### src/rtl/fetch_stage.sv
// Instruction-fetch stage: next-PC selection, synchronous instruction SRAM request,
// stall buffering of read data and the IF/DE pipeline register. Optional counters: FETCH_PERF_CNT_EN.
module fetch_stage #(
  parameter logic [31:0] RESET_PC   = 32'hBFC00000,
  parameter logic [31:0] EXC_VECTOR = 32'hBFC00380
) (
  input  logic        clk,
  input  logic        rst,
  output logic        inst_sram_en,
  output logic [31:0] inst_sram_addr,
  input  logic [31:0] inst_sram_rdata,
  input  logic        decode_allowin,
  input  logic        decode_stage_valid,
  input  logic        is_j_or_br_DE,
  input  logic [1:0]  PCSrc,
  input  logic        JSrc,
  input  logic [31:0] J_target_DE,
  input  logic [31:0] JR_target_DE,
  input  logic [31:0] Br_target_DE,
  input  logic        ex_int_handle,
  input  logic        eret_handle,
  input  logic [31:0] epc,
  output logic        fe_to_de_valid,
  output logic [31:0] Inst_IF_DE,
  output logic [31:0] PC_IF_DE,
  output logic [31:0] PC_add_4_IF_DE,
  output logic        PC_AdEL_IF_DE,
  output logic        DSI_IF_DE,
  output logic [31:0] fetch_cnt,
  output logic [31:0] stall_cnt
);

  logic [31:0] fs_pc_q, fs_pc_d;
  logic        fs_valid_q, fs_valid_d;
  logic        fs_adel_q, fs_adel_d;
  logic [31:0] inst_buf_q, inst_buf_d;
  logic        buf_valid_q, buf_valid_d;
  logic        de_valid_q, de_valid_d;
  logic [31:0] inst_q, inst_d;
  logic [31:0] pc_q, pc_d;
  logic [31:0] pc4_q, pc4_d;
  logic        adel_q, adel_d;
  logic        dsi_q, dsi_d;

  logic        fs_allowin, flush, fetch_go, transfer, nextpc_adel;
  logic [31:0] nextpc, fs_inst;

  assign fs_allowin  = !fs_valid_q || decode_allowin;
  assign flush       = ex_int_handle || eret_handle;
  // A redirect must issue its fetch even while decode is stalled.
  assign fetch_go    = fs_allowin || flush;
  assign transfer    = fs_valid_q && decode_allowin && !flush;
  assign nextpc_adel = (nextpc[1:0] != 2'b00);
  assign fs_inst     = fs_adel_q ? '0 : (buf_valid_q ? inst_buf_q : inst_sram_rdata);

  always_comb begin
    nextpc = fs_pc_q + 32'd4;
    if (ex_int_handle)         nextpc = EXC_VECTOR;
    else if (eret_handle)      nextpc = epc;
    else if (PCSrc == 2'b01)   nextpc = Br_target_DE;
    else if (PCSrc == 2'b10)   nextpc = JSrc ? JR_target_DE : J_target_DE;
  end

  assign inst_sram_en   = fetch_go && !rst && !nextpc_adel;
  assign inst_sram_addr = nextpc;

  always_comb begin
    fs_pc_d     = fs_pc_q;
    fs_valid_d  = fs_valid_q;
    fs_adel_d   = fs_adel_q;
    inst_buf_d  = inst_buf_q;
    buf_valid_d = buf_valid_q;
    de_valid_d  = de_valid_q;
    inst_d      = inst_q;
    pc_d        = pc_q;
    pc4_d       = pc4_q;
    adel_d      = adel_q;
    dsi_d       = dsi_q;

    if (fetch_go) begin
      fs_pc_d    = nextpc;
      fs_valid_d = 1'b1;
      fs_adel_d  = nextpc_adel;
    end

    if (flush) begin
      buf_valid_d = 1'b0;
      de_valid_d  = 1'b0;
    end else if (transfer) begin
      buf_valid_d = 1'b0;
      de_valid_d  = 1'b1;
      inst_d      = fs_inst;
      pc_d        = fs_pc_q;
      pc4_d       = fs_pc_q + 32'd4;
      adel_d      = fs_adel_q;
      dsi_d       = decode_stage_valid && is_j_or_br_DE;
    end else begin
      if (fs_valid_q && !decode_allowin && !buf_valid_q) begin
        inst_buf_d  = inst_sram_rdata;
        buf_valid_d = 1'b1;
      end
      if (decode_allowin && !fs_valid_q) de_valid_d = 1'b0;
    end
  end

  always_ff @(posedge clk) begin
    if (rst) begin
      fs_pc_q     <= RESET_PC - 32'd4;
      fs_valid_q  <= 1'b0;
      fs_adel_q   <= 1'b0;
      inst_buf_q  <= '0;
      buf_valid_q <= 1'b0;
      de_valid_q  <= 1'b0;
      inst_q      <= '0;
      pc_q        <= '0;
      pc4_q       <= '0;
      adel_q      <= 1'b0;
      dsi_q       <= 1'b0;
    end else begin
      fs_pc_q     <= fs_pc_d;
      fs_valid_q  <= fs_valid_d;
      fs_adel_q   <= fs_adel_d;
      inst_buf_q  <= inst_buf_d;
      buf_valid_q <= buf_valid_d;
      de_valid_q  <= de_valid_d;
      inst_q      <= inst_d;
      pc_q        <= pc_d;
      pc4_q       <= pc4_d;
      adel_q      <= adel_d;
      dsi_q       <= dsi_d;
    end
  end

  assign fe_to_de_valid = de_valid_q;
  assign Inst_IF_DE     = inst_q;
  assign PC_IF_DE       = pc_q;
  assign PC_add_4_IF_DE = pc4_q;
  assign PC_AdEL_IF_DE  = adel_q;
  assign DSI_IF_DE      = dsi_q;

`ifdef FETCH_PERF_CNT_EN
  logic [31:0] fetch_cnt_q, fetch_cnt_d;
  logic [31:0] stall_cnt_q, stall_cnt_d;

  always_comb begin
    fetch_cnt_d = fetch_cnt_q;
    stall_cnt_d = stall_cnt_q;
    if (transfer && (fetch_cnt_q != '1)) fetch_cnt_d = fetch_cnt_q + 32'd1;
    if (fs_valid_q && !decode_allowin && (stall_cnt_q != '1)) stall_cnt_d = stall_cnt_q + 32'd1;
  end

  always_ff @(posedge clk) begin
    if (rst) begin
      fetch_cnt_q <= '0;
      stall_cnt_q <= '0;
    end else begin
      fetch_cnt_q <= fetch_cnt_d;
      stall_cnt_q <= stall_cnt_d;
    end
  end

  assign fetch_cnt = fetch_cnt_q;
  assign stall_cnt = stall_cnt_q;
`else
  assign fetch_cnt = '0;
  assign stall_cnt = '0;
`endif

endmodule

### config.mk
export PLATFORM = asap7
export DESIGN_NAME = fetch_stage
export DESIGN_NICKNAME = d
export VERILOG_FILES = /design/src/rtl/fetch_stage.sv
export SDC_FILE = /design/constraint.sdc
export NUM_CORES = 1
export LEC_CHECK = 0
export BUFFER_PORTS_ARGS = -buffer_cell BUFx3_ASAP7_75t_R
export CORE_MARGIN = 2
export CORE_UTILIZATION = 50
export CORNER = BC
export DETAILED_ROUTE_END_ITERATION = 10
export PLACE_DENSITY = 0.88
export SETUP_SLACK_MARGIN = 15.0
export SYNTH_ARGS = -nofsm -noshare
export SYNTH_HDL_FRONTEND = slang
export SYNTH_SLANG_ARGS = --single-unit
### constraint.sdc
# times in ps, capacitances in fF
create_clock -name clk -period 490 [get_ports clk]
set_input_delay 73.5 -clock clk [delete_from_list [all_inputs] [get_ports clk]]
set_output_delay 73.5 -clock clk [all_outputs]
set_load 2 [all_outputs]
==> impl_metrics.ini, run 1 <==
[timing]
grt_setup_unrepaired = no
report.final.setup_viol = 0
max_freq_mhz = 2410
worst_hold_slack_ps = 22.7
slew_viol_final = 0
report.final.hold_viol_count = 0
postLayoutSetupSlackWorst_ps = 75.0
period_share_pct = 84.7
fin_crit_ps = 415
relative_slew_slack_pct = 25.6
clock-skew-final_ps = 5.01
worst-slew-pin-transition_ps = 238
timing.setup.tns_ps = 0

[drt]
dr.pass1.iters = 4
detail_route.wirelength_um = 4150
route.vias.total = 11500
drt_drc_violations_left = 0
drt-initial-drc-count = 400
vias_per_cell = 7.61
ant_nets = 0
routedWlPerCell_um = 2.75

[clocking]
cts_tree = built
clockRootBuffer = BUFx4_ASAP7_75t_R
clk_path_buf_depth = 2
numCtsBuffers = 17
cts_hold_fix_bufs = 0
postCtsResizedCells = 0
path_clk_slew_ps = 17
clkSinkCount = 164
h-tree-depth = 4
postCtsSetupBuffers = 0
clk-insertion-delay-late_ps = 64

[die]
die_y_um = 20.6
fp.coreArea_sq_um = 268
start_util_pct = 51.6
floorplan.die.width_um = 20.6
die-area_sq_um = 426
std_cell_rows = 60
boundaryPins = 366

[synth]
ys.warnings.count = 1
fraction_of_the_mapped_netlist_area_in_compound_gates_pct = 30.8
synth-simple-area-share_pct = 18.7
yosysSeqAreaShare_pct = 34.6
postSynthCellCount = 1156
ys_async_sr_fraction_pct = 0
synth_comb_area_leader = compound AO/OA/AOI/OAI gates
synth_xor_xnor_area_share_pct = 2.55
post_synth_num_cell_types = 36
post_synth_fa_ha_maj_area_fraction_pct = 0
synthTopCellsByArea = DFFHQNx1_ASAP7_75t_R, OA211x2_ASAP7_75t_R, BUFx2_ASAP7_75t_R
ys_seq_elements = 164
post-synth-top-count-cell = BUFx2_ASAP7_75t_R
synth.largest_area_cell = DFFHQNx1_ASAP7_75t_R
netlist.area_leader.share_pct = 34.6
synthesis.area_sq_um = 138
dominantRegCellSynth = DFFHQNx1_ASAP7_75t_R
syn-mean-instance-area_sq_um = 0.120
synthTopCellsByCount = BUFx2_ASAP7_75t_R, DFFHQNx1_ASAP7_75t_R, OA211x2_ASAP7_75t_R, AO21x1_ASAP7_75t_R, INVx1_ASAP7_75t_R

[setup_path]
r2r_start = fs_pc_q[2]
cp_max_fo = 10
critPathCaptureType = primary output
reg2regPathDepth = 6
timing.critical_path.arrival_ps = 341
crit_start_category = flip-flop
critPathKind = reg2out
r2r_setup_slack_ps = 197
reg2reg_to = fs_pc_q[18]
required_ps = 417

[hold_path]
worstHoldPathType = in2reg
timing.hold.worst_path_depth = 3
worst_hold_path.endpoint = fs_pc_q[19]
min_from = epc[19]

[final_layout]
area_growth_syn_to_layout_pct = 21.1
drive_above_1_share_pct = 45.0
multi_input_comb_area_sq_um = 72.1
finalInstanceArea_sq_um = 167
stdcell_count = 1510
fin_util_pct = 62.5
final.fill_count = 1391
antenna_cells_inserted = 0
nets = 1547
final-seq-area_sq_um = 47.8

[place]
dpl_worst_slack_ps = 118
place_inst = 1478
placed_area_sq_um = 159
io_buffer_count = 301
hpwl_um = 3270
finalWeightedCongestion = 0.626

[power_and_ir_drop]
worst_ir_drop_on_vdd_mv = 4.60
final_total_pwr_mw = 1.37
cellLeakagePower_nw = 108
p_per_area_nw_per_um2 = 8220

[global_routing]
via_count_of_the_first_global_routing_pass = 10200
global_route.usage.total_pct = 11.3
grt_start_max_net_pins = 68
grt_remaining_overflow = 0
grt_pass1_wl_um = 6070

[job]
timing.max_cap.violations = 0

[outcome]
outcome = finished, final reports clean
cell families after synthesis:
family,after synthesis
buf+inv,297
compound gates,384
simple gates,288
flops,164
other cells,1
xor+xnor,22
metal layers:
| metal | routed length, um | part of all wire (%) | vias up | global-route usage [%] |
|---|---|---|---|---|
| M6 | 2 | 0.048 | 0 | 0 |
| M5 | 202 | 4.9 | 6 | 3.43 |
| M3 | 1850 | 45 | 1066 | 21.3 |
| M1 | - | - | 4265 | - |
| M2 | 1390 | 34 | 5947 | 23.3 |
| M7 | 0 | 0 | - | 0 |
| M4 | 700 | 17 | 212 | 7.31 |
cells in the final DEF (no fill, tap or decap), types with 2 or more instances in the layout:
| cell type | count |
|---|---|
| OA211x2_ASAP7_75t_R | 141 |
| OR4x1_ASAP7_75t_R | 11 |
| XNOR2x2_ASAP7_75t_R | 8 |
| DFFHQNx1_ASAP7_75t_R | 163 |
| NAND2x1_ASAP7_75t_R | 96 |
| AND3x1_ASAP7_75t_R | 12 |
| AND2x2_ASAP7_75t_R | 51 |
| OR3x1_ASAP7_75t_R | 23 |
| CKINVDCx5p33_ASAP7_75t_R | 2 |
| AO21x1_ASAP7_75t_R | 140 |
| AO22x1_ASAP7_75t_R | 2 |
| AND5x1_ASAP7_75t_R | 2 |
| OAI21x1_ASAP7_75t_R | 18 |
| BUFx3_ASAP7_75t_R | 310 |
| OR5x1_ASAP7_75t_R | 4 |
| INVx8_ASAP7_75t_R | 2 |
| AO32x1_ASAP7_75t_R | 5 |
| AND4x1_ASAP7_75t_R | 4 |
| INVx1_ASAP7_75t_R | 121 |
| CKINVDCx6p67_ASAP7_75t_R | 2 |
| TIELOx1_ASAP7_75t_R | 64 |
| BUFx10_ASAP7_75t_R | 16 |
| CKINVDCx9p33_ASAP7_75t_R | 2 |
| OR3x2_ASAP7_75t_R | 3 |
| AO211x2_ASAP7_75t_R | 8 |
| AOI22x1_ASAP7_75t_R | 2 |
| CKINVDCx8_ASAP7_75t_R | 4 |
| AOI211x1_ASAP7_75t_R | 2 |
| OA21x2_ASAP7_75t_R | 28 |
| NOR3x1_ASAP7_75t_R | 3 |
| AOI21x1_ASAP7_75t_R | 4 |
| OR2x2_ASAP7_75t_R | 19 |
| XOR2x2_ASAP7_75t_R | 14 |
| BUFx6f_ASAP7_75t_R | 4 |
| AO221x1_ASAP7_75t_R | 30 |
| NOR2x1_ASAP7_75t_R | 58 |
| BUFx24_ASAP7_75t_R | 2 |
area by class of cell:
| cell class | instances | share of cell area, % |
|---|---|---|
| clock buffer | 19 | 2.54 |
| clock inverter | 13 | 2.29 |
| inverter | 122 | 3.20 |
| multi-input combinational | 694 | 43.1 |
| sequential | 164 | 28.6 |
| tap | 120 | 2.09 |
| tie | 64 | 1.67 |
| timing repair buffer | 314 | 16.6 |
registers in the layout (all words and copies together) (netlist names):
signal	count
fs_pc_q	32
buf_valid_q	1
fs_adel_q	1
PC_add_4_IF_DE	30
fe_to_de_valid	1
fs_valid_q	1
DSI_IF_DE	1
inst_buf_q	32
Inst_IF_DE	32
PC_IF_DE	32
PC_AdEL_IF_DE	1
worst max-delay path: stages (launching register included):
cell                  delay [ps]
DFFHQNx1_ASAP7_75t_R          59
OR5x1_ASAP7_75t_R             60
OR3x2_ASAP7_75t_R             44
OR5x1_ASAP7_75t_R             37
XOR2x2_ASAP7_75t_R            28
AO32x1_ASAP7_75t_R            24
BUFx3_ASAP7_75t_R             18
power by group:
group | internal [mW] | total [mW] | switching (mW)
clock | 0.278 | 0.536 | 0.257
combinational | 0.149 | 0.278 | 0.128
sequential | 0.533 | 0.561 | 0.0282
total | 0.961 | 1.37 | 0.414
how the worst max path moves through the flow:
stage                     from                 end  slack [ps]  depth (start not counted)
finish              fs_pc_q[2]  inst_sram_addr[18]          75                          6
global route        fs_pc_q[2]  inst_sram_addr[18]          65                          6
CTS                 fs_pc_q[2]  inst_sram_addr[18]          78                          6
detailed placement        JSrc        inst_sram_en         118                          8
global placement          JSrc        inst_sram_en         120                          8
floorplan             PCSrc[0]  inst_sram_addr[28]         178                          9
Power figures use the tool's default switching activity.
==> run 2, diff against run 1 <==
Settings changed: CORE_UTILIZATION 50 to 47, PLACE_DENSITY 0.88 to 0.86.
Clock period 490 ps to 336 ps, I/O delays scaled along.
==> run 2 against run 1 <==
Against the previous run: the flow now finishes with violations (setup timing); die area grew 5.1%; utilization decreased by 1.8 points; cell area up 3.7%; critical endpoint is now inst_sram_addr[20]; largest power group unchanged; sequential power up 43%; global-route usage shrank 0.35 points.
==> impl_metrics.ini, run 2 (same netlist as run 1, synthesis figures left out) <==
[timing]
report.final.hold_viol_count = 0
grt_setup_unrepaired = yes
clock-skew-final_ps = 4.70
timing.setup.tns_ps = -21.2
report.final.setup_viol = 6
slew_viol_final = 0
period_share_pct = 102
relative_slew_slack_pct = 39.4
worst-slew-pin-transition_ps = 194
max_freq_mhz = 2910
postLayoutSetupSlackWorst_ps = -7.26
fin_crit_ps = 343

[setup_path]
r2r_setup_slack_ps = 84
crit_end = inst_sram_addr[20]
timing.critical_path.arrival_ps = 293
reg2reg_to = fs_pc_q[18]
required_ps = 286
critPathCaptureType = primary output
reg2regPathDepth = 7
critPathKind = reg2out
r2r_start = fs_pc_q[5]
cp_max_fo = 6
timing.critical_path.from = fs_pc_q[5]
crit_start_category = flip-flop

[drt]
route.vias.total = 11800
routedWlPerCell_um = 2.69
detail_route.wirelength_um = 4270
vias_per_cell = 7.45
ant_nets = 0
dr.pass1.iters = 4
drt-initial-drc-count = 306
drt_drc_violations_left = 0

[global_routing]
grt_start_max_net_pins = 83
grt_pass1_wl_um = 6190
grt_remaining_overflow = 0
via_count_of_the_first_global_routing_pass = 10400
global_route.usage.total_pct = 10.9

[power_and_ir_drop]
p_per_area_nw_per_um2 = 11600
final_total_pwr_mw = 2.02
worst_ir_drop_on_vdd_mv = 3.81
cellLeakagePower_nw = 116

[final_layout]
antenna_cells_inserted = 0
layout_common_cells = BUFx3_ASAP7_75t_R, DFFHQNx1_ASAP7_75t_R, OA211x2_ASAP7_75t_R
final.fill_count = 1339
stdcell_count = 1584
layout_commonest_cell = BUFx3_ASAP7_75t_R
nets = 1617
area_growth_syn_to_layout_pct = 25.5
finalInstanceArea_sq_um = 174
drive_above_1_share_pct = 49.0

[clocking]
clk-insertion-delay-late_ps = 64
path_clk_slew_ps = 15
numCtsBuffers = 17
h-tree-depth = 4
clkSinkCount = 164
clk_path_buf_depth = 2
cts_tree = built
clockRootBuffer = BUFx4_ASAP7_75t_R

[place]
hpwl_um = 3300
io_buffer_count = 301
placed_area_sq_um = 161
finalWeightedCongestion = 0.614
place_inst = 1495

[job]
timing.max_cap.violations = 0

[hold_path]
worstHoldPathType = in2reg

[die]
std_cell_rows = 62
start_util_pct = 48.4
floorplan.die.width_um = 21.2
die_y_um = 21.2
die-area_sq_um = 447
fp.coreArea_sq_um = 286
boundaryPins = 366

[outcome]
outcome = finished, violations left
violations_in_the_final_reports = setup timing
## run 2: changes by cell type in the layout (fill, tap and decap cells not counted), sizes merged
| cell | delta |
|---|---|
| CKINVDC | -5 |
| BUF | +70 |
| INV | +5 |
## run 2: worst min-delay path by stage
stage / from / to / slack, ps / cells past startpoint
6_report: inst_sram_rdata[19] / inst_buf_q[19] / 5 / 2
4_1_cts: inst_sram_rdata[11] / inst_buf_q[11] / 4 / 2
5_1_grt: inst_sram_rdata[11] / inst_buf_q[11] / 1 / 2
3_5_place_dp: PC_add_4_IF_DE[10] / PC_add_4_IF_DE[10] / 41 / 1
3_3_place_gp: PC_add_4_IF_DE[10] / PC_add_4_IF_DE[10] / 40 / 1
2_1_floorplan: PC_add_4_IF_DE[10] / PC_add_4_IF_DE[10] / 39 / 1
## run 2: metal layers
| layer | share of wire, % | wire, um | up-vias | global-route usage, % |
|---|---|---|---|---|
| M1 | - | - | 4405 | - |
| M2 | 32 | 1370 | 6090 | 21.7 |
| M3 | 45 | 1920 | 1099 | 20.7 |
| M4 | 19 | 790 | 206 | 7.92 |
| M5 | 4.4 | 189 | 2 | 3.20 |
| M6 | 0 | 0 | 0 | 0 |
| M7 | 0 | 0 | - | 0 |
## run 2: layout make-up
type                    count  area [sq um]  share of cell area (%)
multi-input cells         694          72.3                    41.6
well taps                 124          3.62                    2.08
clock inverters            13          2.54                    1.46
tie cells                  64          2.80                    1.61
clock buffers              19          4.24                    2.44
repair buffers            384          34.7                    20.0
flip-flops and latches    164          48.0                    27.7
inverters                 122          5.35                    3.08
## run 2: worst max-delay path, cell delays in order (launching register included)
cell,delay [ps]
DFFHQNx1_ASAP7_75t_R,41
OR5x2_ASAP7_75t_R,48
OR3x2_ASAP7_75t_R,34
OR4x1_ASAP7_75t_R,37
XNOR2x2_ASAP7_75t_R,25
AO21x1_ASAP7_75t_R,14
AND2x2_ASAP7_75t_R,16
BUFx6f_ASAP7_75t_R,12
## run 2: what timing repair did
action,4_1_cts,5_1_grt
hold endpoints to repair,1,0
gates cloned,0,0
gates resized for setup,28,3
pin swaps,40,21
setup buffers,44,12
hold buffers,1,0
setup endpoints to repair,24,24
## run 2: power breakdown
group	leakage [nW]	internal (mW)	switching [mW]
sequential	26.6	0.780	0.0245
combinational	84.2	0.252	0.216
clock	5.39	0.396	0.348
total	116	1.43	0.588
## run 2: through the flow
step | utilization (%) | setup WS, ps | hold WS [ps]
CTS | 60.3 | -2.27 | 3.63
detailed placement | 56.3 | 35.3 | 41.0
global route | 60.8 | -12.7 | 1.37
finish | 60.8 | -7.26 | 5.30
global placement | 56.3 | 36.7 | 40.5
floorplan | - | 62.3 | 39.0
==> run 3, diff against run 2 <==
--- a/config.mk
+++ b/config.mk
@@ -8,8 +8,8 @@
 export BUFFER_PORTS_ARGS = -buffer_cell BUFx3_ASAP7_75t_R
 export CORE_MARGIN = 2
-export CORE_UTILIZATION = 47
+export CORE_UTILIZATION = 50
 export CORNER = BC
 export DETAILED_ROUTE_END_ITERATION = 10
-export PLACE_DENSITY = 0.86
+export PLACE_DENSITY = 0.88
 export SETUP_SLACK_MARGIN = 15.0
 export SYNTH_ARGS = -nofsm -noshare
==> constraint.sdc (replaced) <==
# times in ps, capacitances in fF
create_clock -name clk -period 440 [get_ports clk]
set_input_delay 22 -clock clk [delete_from_list [all_inputs] [get_ports clk]]
set_output_delay 22 -clock clk [all_outputs]
set_load 2 [all_outputs]
==> run 3 against run 2 <==
Against the previous run: die area fell by 4.9%; largest power group unchanged; the run now ends clean; clock skew barely moved; cell area fell by 0.26%; critical endpoint is now inst_sram_addr[18]; combinational power decreased by 29%; clock power shrank 22%; setup slack improved by 98 ps.
==> impl_metrics.ini, run 3 (same netlist as run 1, synthesis figures left out) <==
[clocking]
clk-insertion-delay-late_ps = 64
clkSinkCount = 164
h-tree-depth = 4
clk_path_buf_depth = 2
clockRootBuffer = BUFx4_ASAP7_75t_R
postCtsSetupBuffers = 0
numCtsBuffers = 17
cts_tree = built
path_clk_slew_ps = 15

[setup_path]
worst_path_max_delay_cell = OR5x1_ASAP7_75t_R
timing.critical_path.from = fs_pc_q[2]
r2r_start = fs_pc_q[2]
reg2reg_to = fs_pc_q[18]
critPathKind = reg2out
reg2regPathDepth = 6
timing.critical_path.arrival_ps = 328
critPathMaxStageDelay_ps = 59
crit_start_category = flip-flop
crit_end = inst_sram_addr[18]
crit_chain = OR5x1 > OR3x2 > OR5x1 > XOR2x2 > AO32x1 > BUFx3
cp_max_fo = 10
r2r_setup_slack_ps = 160
critPathCaptureType = primary output
critical_path.most_common_cell = OR5x1_ASAP7_75t_R
required_ps = 418

[final_layout]
nets = 1651
layout_common_cells = BUFx3_ASAP7_75t_R, DFFHQNx1_ASAP7_75t_R, OA211x2_ASAP7_75t_R
stdcell_count = 1614
layout_commonest_cell = BUFx3_ASAP7_75t_R
drive_above_1_share_pct = 48.8
fin_util_pct = 64.7
area_growth_syn_to_layout_pct = 25.2
antenna_cells_inserted = 0

[global_routing]
grt_start_max_net_pins = 86
grt_pass1_wl_um = 6180
grt_remaining_overflow = 0
global_route.usage.total_pct = 11.4
via_count_of_the_first_global_routing_pass = 10800

[place]
dpl_worst_slack_ps = 160
finalWeightedCongestion = 0.620
hpwl_um = 3240
io_buffer_count = 301
place_inst = 1474

[drt]
routedWlPerCell_um = 2.60
highest_layer = M6
detail_route.wirelength_um = 4200
vias_per_cell = 7.43
drt_drc_violations_left = 0
drt-initial-drc-count = 480
route.vias.total = 12000
dr.pass1.iters = 6
routedLengthm2_um = 1310
m4_wl_um = 770
ant_nets = 0
wl_m3_um = 1900

[die]
start_util_pct = 51.6
boundaryPins = 366
std_cell_rows = 60
die-area_sq_um = 426
floorplan.die.width_um = 20.6
die_y_um = 20.6
fp.coreArea_sq_um = 268

[hold_path]
worstHoldPathType = in2reg

[timing]
postLayoutSetupSlackWorst_ps = 90.4
report.final.setup_viol = 0
slew_viol_final = 0
grt_setup_unrepaired = no
period_share_pct = 79.5
max_freq_mhz = 2860
fin_crit_ps = 350
worst-slew-pin-transition_ps = 232
report.final.hold_viol_count = 0
relative_slew_slack_pct = 27.4
timing.setup.tns_ps = 0
clock-skew-final_ps = 4.69

[power_and_ir_drop]
cellLeakagePower_nw = 112
final_total_pwr_mw = 1.54
worst_ir_drop_on_vdd_mv = 4.84
p_per_area_nw_per_um2 = 8880

[job]
timing.max_cap.violations = 0

[outcome]
outcome = finished, final reports clean
==> run 3: cell types whose count changed in the layout (fill, tap and decap cells not counted), sizes merged <==
cell,before,now
CKINVDC,5,2
BUF,403,441
INV,130,129
==> run 3: worst min-delay path by stage <==
stage                        start              to  slack (ps)  depth (start not counted)
2_1_floorplan              epc[19]     fs_pc_q[19]          25                          2
6_report        inst_sram_rdata[3]   inst_buf_q[3]           3                          4
3_5_place_dp               epc[19]     fs_pc_q[19]          38                          3
3_3_place_gp               epc[19]     fs_pc_q[19]          38                          3
4_1_cts           Br_target_DE[28]     fs_pc_q[28]         0.1                          4
5_1_grt        inst_sram_rdata[31]  inst_buf_q[31]        0.03                          4
==> run 3: worst max-delay path, delay by kind of cell, from the launching register on <==
kind | cells | cell delay (ps)
AND/OR/NAND/NOR | 3 | 137
flip-flops | 1 | 56
XOR/XNOR | 1 | 27
AO/OA/AOI/OAI | 1 | 23
buffers and inverters | 1 | 17
==> run 3: routing by layer <==
metal	track usage, %	up-vias
M7	0	-
M3	21.8	1174
M5	4.01	2
M4	7.51	211
M2	22.7	6124
M6	0	0
M1	-	4473
==> run 3: metrics by stage <==
step	instance area, sq um	hold WS [ps]
after floorplan	141	25.4
after global placement	159	37.7
after detailed placement	159	38.5
after CTS	172	0.0952
after global routing	173	0.0316
final	173	3.03
==> run 3: report_power, final <==
part | switching [mW] | internal, mW | total, mW
Clock | 0.242 | 0.336 | 0.579
Combinational | 0.151 | 0.183 | 0.334
Sequential | 0.0310 | 0.595 | 0.626
==> run 3: final cells by class <==
cell class / instances / area (sq um)
fill: 1333 / 94.6
multi-input combinational: 694 / 72.1
sequential: 164 / 47.8
timing repair buffer: 418 / 35.2
inverter: 122 / 5.35
clock buffer: 23 / 4.97
tap: 120 / 3.50
tie: 64 / 2.80
clock inverter: 9 / 1.33
==> run 3: repair_timing <==
action	4_1_cts	5_1_grt
setup endpoints to repair	0	0
endpoints found under the hold margin	64	9
hold buffers	99	9
gates resized for setup	0	0
